$ cat src/rtl/legv8_control_unit.sv
`default_nettype none
// ============================================================================
// legv8_control_unit : multi-cycle LEGv8 control FSM producing ControlWord/constant
// Revision 1.0
// ============================================================================

module legv8_control_unit (
  input  logic        clock,
  input  logic        reset,
  input  logic [31:0] IR,
  input  logic [4:0]  status,
  input  logic [3:0]  current_status,
  output logic [39:0] ControlWord,
  output logic [63:0] constant,
  output logic [2:0]  state,
  output logic        illegal
);

  localparam logic [4:0] FS_ADD   = 5'b01000;
  localparam logic [4:0] FS_SUB   = 5'b01001;
  localparam logic [4:0] FS_AND   = 5'b00000;
  localparam logic [4:0] FS_OR    = 5'b00100;
  localparam logic [4:0] FS_XOR   = 5'b01100;
  localparam logic [4:0] FS_PASSB = 5'b11100;

  typedef enum logic [2:0] {
    S_FETCH = 3'd0,
    S_EX0   = 3'd1,
    S_EX1   = 3'd2
  } state_t;

  typedef enum logic [4:0] {
    I_ADD, I_ADDS, I_SUB, I_SUBS, I_AND, I_ORR, I_EOR,
    I_ADDI, I_SUBI, I_LDUR, I_STUR, I_BR, I_MOVZ,
    I_CBZ, I_CBNZ, I_BCOND, I_B, I_BL, I_ILL
  } insn_t;

  state_t     state_q, state_d;
  logic       illegal_q, illegal_d;
  insn_t      insn;

  logic [2:0] cgs;
  logic       as_f, pcsel, bsel, il, sl, c0, mw, rw;
  logic [1:0] ds, ps, size;
  logic [4:0] fs, da, sa, sb;
  logic       cond_base, cond_taken;

  logic [4:0] rd, rn, rm;
  assign rd = IR[4:0];
  assign rn = IR[9:5];
  assign rm = IR[20:16];

  // alu_on_bus and the live V/C/N flags are not needed by this control word
  logic unused_ok;
  assign unused_ok = ^{status[0], current_status[3:1]};

  // Wildcard patterns are disjoint; order still lists longest opcodes first
  always_comb begin
    insn = I_ILL;
    casez (IR[31:21])
      11'b10001011000: insn = I_ADD;
      11'b10101011000: insn = I_ADDS;
      11'b11001011000: insn = I_SUB;
      11'b11101011000: insn = I_SUBS;
      11'b10001010000: insn = I_AND;
      11'b10101010000: insn = I_ORR;
      11'b11001010000: insn = I_EOR;
      11'b11111000010: insn = I_LDUR;
      11'b11111000000: insn = I_STUR;
      11'b11010110000: insn = I_BR;
      11'b1001000100?: insn = I_ADDI;
      11'b1101000100?: insn = I_SUBI;
      11'b110100101??: insn = I_MOVZ;
      11'b10110100???: insn = I_CBZ;
      11'b10110101???: insn = I_CBNZ;
      11'b01010100???: insn = I_BCOND;
      11'b000101?????: insn = I_B;
      11'b100101?????: insn = I_BL;
      default:         insn = I_ILL;
    endcase
  end

  // Stored flags {V,C,N,Z} = status[4:1]; odd codes invert, 1110/1111 always
  always_comb begin
    cond_base = 1'b1;
    case (IR[3:1])
      3'b000:  cond_base = status[1];
      3'b001:  cond_base = status[3];
      3'b010:  cond_base = status[2];
      3'b011:  cond_base = status[4];
      3'b100:  cond_base = status[3] & ~status[1];
      3'b101:  cond_base = (status[2] == status[4]);
      3'b110:  cond_base = ~status[1] & (status[2] == status[4]);
      default: cond_base = 1'b1;
    endcase
    cond_taken = cond_base ^ (IR[0] & (IR[3:1] != 3'b111));
  end

  always_comb begin
    cgs       = 3'b000;
    state_d   = S_FETCH;
    as_f      = 1'b1;
    ds        = 2'b00;
    ps        = 2'b00;
    pcsel     = 1'b0;
    bsel      = 1'b0;
    il        = 1'b0;
    sl        = 1'b0;
    fs        = FS_AND;
    c0        = 1'b0;
    size      = 2'b00;
    mw        = 1'b0;
    rw        = 1'b0;
    da        = 5'd0;
    sa        = 5'd0;
    sb        = 5'd0;
    illegal_d = illegal_q;
    case (state_q)
      S_EX0: begin
        case (insn)
          I_ADD, I_ADDS, I_SUB, I_SUBS, I_AND, I_ORR, I_EOR, I_ADDI, I_SUBI: begin
            sa   = rn;
            sb   = rm;
            da   = rd;
            rw   = 1'b1;
            bsel = (insn == I_ADDI) || (insn == I_SUBI);
            sl   = (insn == I_ADDS) || (insn == I_SUBS);
            case (insn)
              I_SUB, I_SUBS, I_SUBI: begin
                fs = FS_SUB;
                c0 = 1'b1;
              end
              I_AND:   fs = FS_AND;
              I_ORR:   fs = FS_OR;
              I_EOR:   fs = FS_XOR;
              default: fs = FS_ADD;
            endcase
          end
          I_LDUR, I_STUR: begin
            sa   = rn;
            bsel = 1'b1;
            cgs  = 3'b001;
            fs   = FS_ADD;
            as_f = 1'b0;
            size = 2'b11;
            if (insn == I_LDUR) begin
              ds      = 2'b11;
              state_d = S_EX1;
            end else begin
              sb = rd;
              ds = 2'b01;
              mw = 1'b1;
            end
          end
          I_BR: begin
            sa    = rn;
            sb    = rn;
            fs    = FS_PASSB;
            ps    = 2'b11;
            pcsel = 1'b1;
          end
          I_B: begin
            ps  = 2'b10;
            cgs = 3'b010;
          end
          I_BL: begin
            ds      = 2'b10;
            rw      = 1'b1;
            da      = 5'd30;
            state_d = S_EX1;
          end
          I_CBZ, I_CBNZ: begin
            sb  = rd;
            fs  = FS_PASSB;
            cgs = 3'b011;
            ps  = (current_status[0] ^ (insn == I_CBNZ)) ? 2'b10 : 2'b00;
          end
          I_BCOND: begin
            cgs = 3'b011;
            ps  = cond_taken ? 2'b10 : 2'b00;
          end
          I_MOVZ: begin
            fs   = FS_PASSB;
            bsel = 1'b1;
            cgs  = 3'b100;
            rw   = 1'b1;
            da   = rd;
          end
          default: illegal_d = 1'b1;
        endcase
      end
      S_EX1: begin
        case (insn)
          I_LDUR: begin
            sa   = rn;
            bsel = 1'b1;
            cgs  = 3'b001;
            fs   = FS_ADD;
            as_f = 1'b0;
            ds   = 2'b11;
            size = 2'b11;
            rw   = 1'b1;
            da   = rd;
          end
          I_BL: begin
            ps  = 2'b10;
            cgs = 3'b010;
          end
          default: ;
        endcase
      end
      default: begin
        ds      = 2'b11;
        il      = 1'b1;
        ps      = 2'b01;
        size    = 2'b10;
        state_d = (state_q == S_FETCH) ? S_EX0 : S_FETCH;
      end
    endcase
  end

  // Branch offsets are word counts and must undo the +4 applied in FETCH
  always_comb begin
    case (cgs)
      3'b000:  constant = {52'd0, IR[21:10]};
      3'b001:  constant = {{55{IR[20]}}, IR[20:12]};
      3'b010:  constant = {{36{IR[25]}}, IR[25:0], 2'b00} - 64'd4;
      3'b011:  constant = {{43{IR[23]}}, IR[23:5], 2'b00} - 64'd4;
      3'b100:  constant = {48'd0, IR[20:5]} << {IR[22:21], 4'b0000};
      default: constant = 64'd0;
    endcase
  end

  always_ff @(posedge clock or negedge reset) begin
    if (!reset) begin
      state_q   <= S_FETCH;
      illegal_q <= 1'b0;
    end else begin
      state_q   <= state_d;
      illegal_q <= illegal_d;
    end
  end

  assign ControlWord = {cgs, state_d, as_f, ds, ps, pcsel, bsel, il, sl, fs, c0,
                        size, mw, rw, da, sa, sb};
  assign state       = state_q;
  assign illegal     = illegal_q;

endmodule

`default_nettype wire

$ cat config.mk
export PLATFORM = asap7
export DESIGN_NAME = legv8_control_unit
export DESIGN_NICKNAME = d
export VERILOG_FILES = /design/src/rtl/legv8_control_unit.sv
export SDC_FILE = /design/constraint.sdc
export NUM_CORES = 1
export LEC_CHECK = 0
export ABC_AREA = 1
export BUFFER_PORTS_ARGS = -buffer_cell BUFx2_ASAP7_75t_R
export CAP_MARGIN = 20
export CORE_MARGIN = 1
export CORE_UTILIZATION = 50
export CORNER = TC
export DETAILED_ROUTE_END_ITERATION = 16
export PLACE_DENSITY = 0.8
export SYNTH_ARGS = -nofsm -noshare
export SYNTH_HDL_FRONTEND = slang
export SYNTH_SLANG_ARGS = --single-unit
$ cat constraint.sdc
# times in ps, capacitances in fF
create_clock -name clock -period 670 [get_ports clock]
set_clock_uncertainty 10 [all_clocks]
set_input_delay 134 -clock clock [delete_from_list [all_inputs] [get_ports clock]]
set_output_delay 134 -clock clock [all_outputs]
set_load 0.5 [all_outputs]
== Word level (Yosys, flattened, before mapping) ==
Index checks and enable logic that the tools add are counted.
Storage, ports and cells
  register bits: 4
  bits of input ports: 43
  output and inout port bits: 108
  logic and storage cells: 132
Operators by class
  $add $sub $neg: 2
  equality and inequality tests: 49
  shift-type cells: 1
  mux-type cells: 52
  bitwise gates (word level): 7
  reductions and logical operators: 19
Operator list (number)
  $pmux W64 S5: 1
  $eq A11 B11 Y1 const B: 10
  $pmux W5 S18: 1
  $shl A16 B6 Y64: 1
  $eq A5 B4 Y1 const B: 8
  $pmux W5 S2: 4
  $sub A28 B4 Y29 const B: 1
  $pmux W2 S2: 7
  $mux W5: 5
  $sub A21 B4 Y22 const B: 1
  $eq A10 B10 Y1 const B: 2
  $eq A5 B3 Y1 const B: 4
  $pmux W5 S4: 1
  $reduce_or A18 Y1: 1
  $eq A8 B8 Y1 const B: 2
  $pmux W4 S4: 1
  $eq A3 B2 Y1 const B: 5
  $mux W1: 15
  $pmux W5 S3: 1
  $mux W2: 7
  $eq A3 B3 Y1 const B: 4
  $pmux W3 S4: 1
  $reduce_or A12 Y1: 1
  $reduce_or A11 Y1: 1
  27 further kinds: 45

== Logic depth before layout (Yosys ltp) ==
Gate-level depths: netlist (run 1).
  depth in word-level cells: 8
  depth in mapped cells: 14
  depth with buffers taken out: 12

== Least setup slack after synthesis (run 1) ==
OpenSTA, ideal clock, no wires.
  kind: input to output
  start point: input port IR[31]
  end point: output port constant[50]
  data arrival time: 434.6 ps
  path slack: 91.4 ps
  cell stages on the path: 12
  path through: BUFx3 > NAND2x1 > NOR2x2 > NAND2x1 > NOR2x1 > AOI21x1 > NOR2x2 > NAND2x1 > NAND2x2 > INVx6 > BUFx12f > NAND3x1
Between the ends
  word-level cells in the longest chain between the ends: 8
Ends and longest elaborated chain
  start, declared: line 10  | input logic [31:0] IR,
  $eq A11 B11 Y1 (tied with other cells): line 60  | casez (IR[31:21])
  $pmux W5 S18 *: line 60
  $eq A5 B4 Y1, on equally long branches: line 120, 193
  $reduce_or A3 Y1 (no source line) or $reduce_or A2 Y1 (tied branches)
  $pmux W3 S4: line 120  | case (insn)
  $pmux W3 S2 *: line 118  | case (state_q)
  $eq A3 B3 Y1 (tied with other cells): line 224  | case (cgs)
  $pmux W64 S5 *: line 224
  end, declared: line 14  | output logic [63:0] constant,
Mark *: on every way between the ends. The rest lies on a longest branch, timed or not.

== Worst setup path in the final report (run 1) ==
  start point: input port IR[31]
  end point: output port constant[34]
Same word-level chain as after synthesis.

==> impl_metrics.json, run 1 <==
{
  "outcome": "completed",
  "arrival_ps": 506,
  "postCtsHoldBufs": 0,
  "drive_gt1_frac": 0.324,
  "synth_warnings": 1,
  "cts_buffers": 3,
  "overflow": 0,
  "dieHeight_um": 13.7,
  "avgSynthCellArea_sq_um": 0.103,
  "fin_ws_ps": 19.7,
  "endpoint_kind": "output pin",
  "ys.flop_type": "DFFASRHQNx1",
  "worst_slew_pin_slew_ps": 164,
  "ys_types": 34,
  "grt_pass1_wl_mm": 2.75,
  "synth_compound_area_frac": 0.172,
  "io_pins": 151,
  "drt-wirelength-per-cell_um": 2.06,
  "drc_errors": 0,
  "r2r-start": "state[1]$_DFF_PN0_",
  "rows": 43,
  "clk_pin_slew_worst_paths_ps": 10,
  "path_class": "primary input to output pin",
  "critical_path_required_ps": 526,
  "fmax_ghz": 1.54,
  "synth_xor_area_frac": 0.0583,
  "clk_path_buf_depth": 2,
  "worst-path-max-fanout": 18,
  "synth_area_leaders": "NAND3x1 (17%), NAND2x1 (15%), NOR2x1 (12%)",
  "drtAntennaViolNets": 0,
  "period_needed_ps": 650,
  "vias_per_cell": 6.95,
  "max_stage_delay_ps": 42,
  "powerDensity_nw_per_um2": 1010,
  "syn_area_sq_um": 68.8,
  "die_w_um": 13.7,
  "min_path_type": "flop to flop",
  "dp_cells": 850,
  "gp_congestion": 0.586,
  "nNetsFinal": 818,
  "synth-simple-area-share": 0.621,
  "async_reset_ff_frac": 1.00,
  "drv_cap": 0,
  "synth_top_area_frac": 0.165,
  "drtPass1Iterations": 4,
  "syn_to_final_growth_pct": 14.3,
  "instances_no_fill": 860,
  "cts.sinks": 3,
  "fin_crit_sh": 0.971,
  "yosysSeqAreaShare": 0.0165,
  "hpwlAfterDp_mm": 1.46,
  "htree_num_levels": 1,
  "ir_worst_vdd_v": 0.000371,
  "portBuffers": 143,
  "syn_inst": 665,
  "grt_usage": 0.110,
  "cts-root-buf": "BUFx4",
  "dp_slack_ps": 1.54,
  "crit_buf_inv": 3,
  "initial_core_util": 0.508,
  "insertion_delay_ps": 44,
  "cp-start-kind": "primary input",
  "fin_setup_tns_ps": 0,
  "ff2ff_setup_slack_ps": 441,
  "grt_max_degree": 38,
  "max_slew_margin": 0.486,
  "vias": 5975,
  "crit_end": "constant[34]",
  "antenna_cells": 0,
  "core-area_sq_um": 135,
  "synth_top_area_cell": "NAND3x1",
  "drt_wl_total_mm": 1.77,
  "crit_top_cell": "NAND2x1",
  "startpoint": "IR[31]",
  "ys_top_cells_by_count": "NAND2x1 (117), NOR2x1 (91), INVx1 (72)",
  "synth_comb_area_leader": "simple AND/OR/NAND/NOR gates",
  "slew_viol_final": 0,
  "crit_chain": "BUFx2 -> NAND2x1 -> NOR2x2 -> NAND2x1 -> NOR2x1 -> AOI21x1 -> NOR2x2 -> NAND2x1 -> NAND2x2 -> INVx8 -> NAND3x1 -> BUFx2",
  "die_area_sq_um": 189,
  "grt_pass1_vias": 5562,
  "setup_viol": 0,
  "synth-adder-area-share": 0,
  "crit_cells": 12,
  "rsz0062_at_grt": "no",
  "finalHoldViolations": 0,
  "rr_worst_depth": 5,
  "crit_family": "simple AND/OR/NAND/NOR gates",
  "tritoncts": "done",
  "r2r-end": "illegal$_DFFE_PN0P_",
  "drtIter0Drc": 141,
  "slowest_stage": "AOI21x1",
  "yosysMostFrequentCell": "NAND2x1",
  "synth-seq-cells": 3,
  "p_leak_nw": 75.4
}
[registers in the layout, indices dropped and copies added, names as in the netlist]
register and cells:
illegal 1, state 2
[layout by cell type, fill, tap and decap left out, types with 2 or more instances in the layout]
master / count
AND2x2: 27
AND3x1: 10
AND4x1: 10
AO21x1: 21
AO221x1: 2
AOI211x1: 3
AOI21x1: 16
AOI22x1: 7
BUFx2: 144
BUFx3: 17
BUFx4: 3
BUFx6f: 2
DFFASRHQNx1: 3
INVx1: 71
INVx2: 2
INVx8: 2
NAND2x1: 117
NAND2x2: 4
NAND3x1: 71
NAND3x2: 7
NOR2x1: 91
NOR2x2: 5
NOR3x1: 10
OA21x2: 8
OAI21x1: 47
OR2x2: 3
OR3x1: 24
OR4x1: 14
TIEHIx1: 3
TIELOx1: 3
XNOR2x2: 2
XOR2x2: 23
[worst min-delay path by stage]
stage / startpoint / end / slack (ps) / cells after the start
CTS: illegal$_DFFE_PN0P_ / illegal$_DFFE_PN0P_ / 46 / 1
floorplan: illegal$_DFFE_PN0P_ / illegal$_DFFE_PN0P_ / 44 / 1
finish: illegal$_DFFE_PN0P_ / illegal$_DFFE_PN0P_ / 46 / 1
detailed placement: illegal$_DFFE_PN0P_ / illegal$_DFFE_PN0P_ / 46 / 1
global placement: illegal$_DFFE_PN0P_ / illegal$_DFFE_PN0P_ / 45 / 1
global route: illegal$_DFFE_PN0P_ / illegal$_DFFE_PN0P_ / 47 / 1
[power breakdown]
group          switching, mW  internal, mW  total [mW]  leakage [nW]
registers           0.000328       0.00461     0.00493         0.544
clock network        0.00281       0.00938      0.0122         0.426
logic                 0.0397        0.0229      0.0626          74.4
[stage by stage]
step	total power, mW	hold slack, ps	area (sq um)	util
2_1_floorplan	0.0536	43.6	69.0	-
3_3_place_gp	0.0671	45.2	77.7	0.573
3_5_place_dp	0.0674	46.0	77.7	0.573
4_1_cts	0.0797	46.0	78.0	0.576
5_1_grt	0.0830	47.4	78.7	0.581
6_report	0.0798	46.0	78.7	0.581
[cells by family after synthesis]
kind of cell / after synthesis
compound gates: 104
xor+xnor: 25
buf+inv: 137
flops: 3
other cells: 2
simple gates: 394
[per-layer routing]
metal	vias to the layer above	GRT usage	wire [um]
M2	3119	0.253	648
M1	2349	-	-
M4	86	0.0281	207
M7	-	0	0
M3	421	0.222	834
M5	0	0.0295	77
M6	0	0	0
[area by class of cell]
type | instances | area, sq um
multi-input combinational | 523 | 58.6
fill | 822 | 56.8
sequential | 3 | 1.14
inverter | 75 | 3.44
timing repair buffer | 162 | 12.2
clock buffer | 4 | 0.379
tie | 6 | 0.262
timing repair inverter | 1 | 0.146
tap | 86 | 2.51
[timing repair]
action / in CTS / in global routing
setup endpoints to repair: 0 / 37
setup buffers: 0 / 5
resized for setup: 0 / 6
Note: power is estimated with default switching activity, not from simulation.
==> inputs of run 2 (changes only) <==
Settings changed: ABC_AREA 1 to unset, PLACE_DENSITY 0.8 to 0.87.
Clock period 670 ps to 616 ps, I/O delays scaled along.
==> impl_metrics.json, run 2 <==
{
  "largest_register_ffs": 2,
  "insertion_delay_ps": 35,
  "vias_per_cell": 8.13,
  "crit_top_cell": "BUFx2",
  "fin_setup_tns_ps": 0,
  "crit_chain": "BUFx2 -> NOR2x1 -> AND5x1 -> AO32x1 -> AO33x2 -> AO31x2 -> AO21x2 -> BUFx2",
  "yosysMostFrequentCell": "BUFx2",
  "max_stage_delay_ps": 76,
  "cts.sinks": 3,
  "clk_path_buf_depth": 2,
  "powerDensity_nw_per_um2": 1320,
  "drtPass1Iterations": 4,
  "synth_warnings": 1,
  "yosysSeqAreaShare": 0.0271,
  "cts_setup_buffers": 0,
  "nNetsFinal": 546,
  "overflow": 0,
  "grt_pass1_wl_mm": 1.99,
  "layout_common_cells": "BUFx2 (147), AO21x1 (34), AO221x1 (34)",
  "outcome": "completed",
  "path_class": "primary input to output pin",
  "tritoncts": "done",
  "rsz0062_at_grt": "no",
  "worst_slew_pin_slew_ps": 122,
  "io_pins": 151,
  "synth_area_leaders": "AO221x1 (12%), XNOR2x2 (10%), BUFx2 (8.7%)",
  "synth_top_area_frac": 0.118,
  "synth_top_area_cell": "AO221x1",
  "drt_wl_total_mm": 1.31,
  "fin_crit_sh": 0.977,
  "ir_worst_vdd_v": 0.000510,
  "ys_types": 39,
  "clockPowerShare": 0.145,
  "cts-root-buf": "BUFx2",
  "slowest_stage": "AO31x2",
  "fillers": 504,
  "die_area_sq_um": 125,
  "clk_pin_slew_worst_paths_ps": 10,
  "ys_top_cells_by_count": "BUFx2 (50), AO21x1 (34), AO221x1 (34)",
  "initial_core_util": 0.516,
  "holdPathStages": 1,
  "topRoutingLayerUsed": "M5",
  "p_sw_frac": 0.464,
  "holdPathEnd": "illegal$_DFFE_PN0P_",
  "avgSynthCellArea_sq_um": 0.106,
  "cts_buffers": 3,
  "drtIter0Drc": 157,
  "vias": 4616,
  "postCtsHoldBufs": 0,
  "power_frac_comb": 0.772,
  "arrival_ps": 469,
  "setup_viol": 0,
  "r2r-end": "illegal$_DFFE_PN0P_",
  "seqCellArea_sq_um": 1.14,
  "gp_congestion": 0.562,
  "portBuffers": 143,
  "r2r-start": "state[0]$_DFF_PN0_",
  "pwr-share-seq": 0.083,
  "critical_path_required_ps": 483,
  "dpl_cell_area_sq_um": 50.8,
  "drt-wirelength-per-cell_um": 2.31,
  "htree_num_levels": 1,
  "wl_m2_um": 357,
  "route.m4.wl_um": 269,
  "min_from": "illegal$_DFFE_PN0P_",
  "drv_cap": 0,
  "drc_errors": 0,
  "die_w_um": 11.2,
  "finalHoldViolations": 0,
  "ff2ff_setup_slack_ps": 357,
  "grt_pass1_vias": 4154,
  "multiInputGateArea_sq_um": 34.8,
  "hpwlAfterDp_mm": 1.03,
  "final_common_cell": "BUFx2",
  "ctsResizeCount": 0,
  "dieHeight_um": 11.2,
  "fmax_ghz": 1.66,
  "switchingPower_uw": 31.3,
  "worst-path-max-fanout": 36,
  "syn_inst": 397,
  "internal_power_uw": 36.1,
  "min_path_type": "flop to flop",
  "p_leak_nw": 53.8,
  "antenna_cells": 0,
  "drtAntennaViolNets": 0,
  "grt_max_degree": 37,
  "final_area_sq_um": 51.1,
  "max_slew_margin": 0.620,
  "drive_gt1_frac": 0.568,
  "slew_viol_final": 0,
  "syn_to_final_growth_pct": 21.8,
  "rows": 33,
  "cp-start-kind": "primary input",
  "endpoint_kind": "output pin",
  "async_reset_ff_frac": 1.00,
  "synth-seq-cells": 3,
  "rr_worst_depth": 5,
  "period_needed_ps": 602,
  "core-area_sq_um": 81.3,
  "m3_length_um": 611,
  "ys.flop_type": "DFFASRHQNx1",
  "grt_usage": 0.121,
  "syn_area_sq_um": 41.9
}
==> run 2: cell types whose count changed after synthesis, moves of 16 or more <==
cell     previous run  this run
NAND3x1            71         0
AOI21x1            16         0
AO21x2              0        30
XNOR2x2             2        27
NAND2x1           117        16
AO221x1             2        34
OAI21x1            47        17
XOR2x2             23         3
NOR2x1             91         7
INVx1              72        24
==> run 2: final cells by class <==
type	count	share of cell area
tap	66	0.0377
sequential	3	0.0223
inverter	24	0.0205
timing repair buffer	157	0.228
multi-input combinational	308	0.681
clock buffer	4	0.00571
tie	6	0.00514
==> run 2: worst max path at each step <==
stage,start,endpoint,slack (ps),cells after the start
after floorplan,IR[9],constant[33],87,9
after global placement,IR[24],constant[57],23,8
after detailed placement,IR[24],constant[59],19,8
after CTS,IR[24],constant[59],19,8
after global routing,IR[24],constant[59],3,8
final,IR[24],constant[49],14,8
==> run 2: routing by layer <==
| layer | track usage | up-vias |
|---|---|---|
| M7 | 0 | - |
| M6 | 0 | 0 |
| M5 | 0.0343 | 0 |
| M4 | 0.0366 | 96 |
| M3 | 0.251 | 589 |
| M2 | 0.261 | 2256 |
| M1 | - | 1675 |
==> run 2: cell families (layout without fill, tap and decap cells) <==
kind of cell           count (synthesis)  count (layout)  share of synthesized area
XOR/XNOR                              32              32                      0.123
flip-flops                             3               3                     0.0271
AO/OA/AOI/OAI                        151             151                      0.431
buffers and inverters                 84             185                      0.142
other                                  2               6                    0.00209
AND/OR/NAND/NOR                      125             125                      0.275
==> run 2: power groups by stage <==
stage | Clock (mW) | Sequential [mW] | Combinational [mW]
after global routing | 0.0101 | 0.00566 | 0.0543
after global placement | 0 | 0.00567 | 0.0511
after CTS | 0.00962 | 0.00564 | 0.0519
final | 0.00978 | 0.00562 | 0.0521
after floorplan | 0 | 0.00557 | 0.0375
after detailed placement | 0 | 0.00570 | 0.0518
==> run 2: through the flow <==
step | setup slack, ps | util | instances | total power [mW] | hold slack (ps)
after floorplan | 86.7 | - | 401 | 0.0431 | 43.5
after global placement | 23.4 | 0.625 | 564 | 0.0567 | 46.3
after detailed placement | 19.0 | 0.625 | 564 | 0.0575 | 46.5
after CTS | 18.6 | 0.628 | 568 | 0.0671 | 46.3
after global routing | 3.09 | 0.628 | 568 | 0.0700 | 48.9
final | 14.1 | 0.628 | 568 | 0.0675 | 46.5
==> run 2: critical path: cells and delay by family <==
kind                   cells  cell delay [ps]
and+or+nand+nor            2               88
AOI/OAI and AO/OA          4              199
buffers and inverters      2               49
==> inputs of run 3 (changes only) <==
Settings changed: HOLD_SLACK_MARGIN set to 3.0, REMOVE_ABC_BUFFERS set to 1.
Clock period 616 ps to 580 ps, I/O delays scaled along.
==> impl_metrics.json, run 3 (synthesis results as in run 2) <==
{
  "power_frac_comb": 0.777,
  "io_pins": 151,
  "vias": 4595,
  "fin_crit_sh": 0.971,
  "setup_viol": 0,
  "fmax_ghz": 1.78,
  "worst_slew_pin_slew_ps": 110,
  "clockPowerShare": 0.139,
  "cts_buffers": 3,
  "p_leak_nw": 54.8,
  "core-area_sq_um": 81.3,
  "worst-path-max-fanout": 36,
  "die_w_um": 11.2,
  "endpoint_kind": "output pin",
  "grt_pass1_wl_mm": 1.98,
  "drive_gt1_frac": 0.571,
  "grt_usage": 0.121,
  "antenna_cells": 0,
  "portBuffers": 143,
  "fillers": 471,
  "holdPathEnd": "illegal$_DFFE_PN0P_",
  "overflow": 0,
  "cp-start-kind": "primary input",
  "hpwlAfterDp_mm": 1.02,
  "m3_length_um": 631,
  "fin_total_pwr_uw": 71.5,
  "htree_num_levels": 1,
  "period_needed_ps": 563,
  "powerDensity_nw_per_um2": 1390,
  "clk_pin_slew_worst_paths_ps": 9,
  "drtPass1Iterations": 4,
  "slew_viol_final": 0,
  "min_path_type": "flop to flop",
  "finalHoldViolations": 0,
  "rows": 33,
  "grt_max_degree": 37,
  "rsz0062_at_grt": "no",
  "max_slew_margin": 0.655,
  "drt-wirelength-per-cell_um": 2.30,
  "drtAntennaViolNets": 0,
  "holdPathStages": 1,
  "multiInputGateArea_sq_um": 34.8,
  "ff2ff_setup_slack_ps": 322,
  "seqCellArea_sq_um": 1.14,
  "cts_setup_buffers": 0,
  "rr_worst_depth": 5,
  "vias_per_cell": 8.03,
  "pwr-share-seq": 0.084,
  "outcome": "completed",
  "fin_setup_tns_ps": 0,
  "switchingPower_uw": 32.9,
  "wl_m2_um": 362,
  "ctsResizeCount": 0,
  "initial_core_util": 0.516,
  "tritoncts": "done",
  "p_sw_frac": 0.460,
  "insertion_delay_ps": 34,
  "drtIter0Drc": 128,
  "clk_path_buf_depth": 2,
  "drc_errors": 0,
  "grt_pass1_vias": 4166,
  "ir_worst_vdd_v": 0.000588,
  "die_area_sq_um": 125,
  "r2r-start": "state[0]$_DFF_PN0_",
  "hold_ws_ps": 46.1,
  "critical_path_required_ps": 454,
  "startpoint": "IR[23]",
  "final_common_cell": "BUFx2",
  "internal_power_uw": 38.6,
  "r2r-end": "illegal$_DFFE_PN0P_",
  "largest_register_ffs": 2,
  "route.m4.wl_um": 231,
  "dieHeight_um": 11.2,
  "cts.sinks": 3,
  "cts-root-buf": "BUFx2",
  "layout_common_cells": "BUFx2 (147), AO21x1 (34), AO221x1 (34)",
  "syn_to_final_growth_pct": 22.8,
  "arrival_ps": 437,
  "gp_congestion": 0.572,
  "drv_cap": 0,
  "postCtsHoldBufs": 0,
  "nNetsFinal": 550,
  "path_class": "primary input to output pin",
  "drt_wl_total_mm": 1.31,
  "min_from": "illegal$_DFFE_PN0P_"
}
[run 3: area by class of cell]
cell class              count  area share
well taps                  66      0.0374
clock buffers               4     0.00566
inverters                  24      0.0204
multi-input cells         308       0.675
tie cells                   6     0.00510
flip-flops and latches      3      0.0221
repair buffers            161       0.234
[run 3: worst max-delay path by stage]
stage | to | slack [ps]
floorplan | constant[33] | 45
global placement | constant[56] | 28
detailed placement | constant[61] | 24
CTS | constant[61] | 24
global route | constant[61] | 11
finish | constant[54] | 17
[run 3: power groups by stage]
stage / Sequential (mW) / Combinational, mW / Clock [mW]
3_5_place_dp: 0.00603 / 0.0550 / 0
4_1_cts: 0.00596 / 0.0552 / 0.00992
5_1_grt: 0.00601 / 0.0577 / 0.0104
3_3_place_gp: 0.00603 / 0.0544 / 0
2_1_floorplan: 0.00592 / 0.0282 / 0
6_report: 0.00599 / 0.0555 / 0.00996
[run 3: metrics by stage]
step	cells	util	cell area, sq um	setup slack (ps)
after floorplan	341	-	37.2	45.0
after global placement	568	0.630	51.2	27.6
after detailed placement	568	0.630	51.2	23.5
after CTS	572	0.633	51.5	23.6
after global routing	572	0.633	51.5	11.4
final	572	0.633	51.5	16.7
[run 3: layer usage]
metal	vias up	part of all wire	track usage
M1	1682	-	-
M2	2244	0.28	0.260
M3	555	0.48	0.253
M4	114	0.18	0.0278
M5	0	0.066	0.0417
M6	0	0	0
M7	-	0	0
[run 3: worst max-delay path: stages]
cell,delay (ps)
BUFx2,25
NOR2x1,27
AND5x1,44
AO32x1,50
AO33x2,58
AO31x2,26
BUFx6f,26
AO21x2,33
BUFx2,19
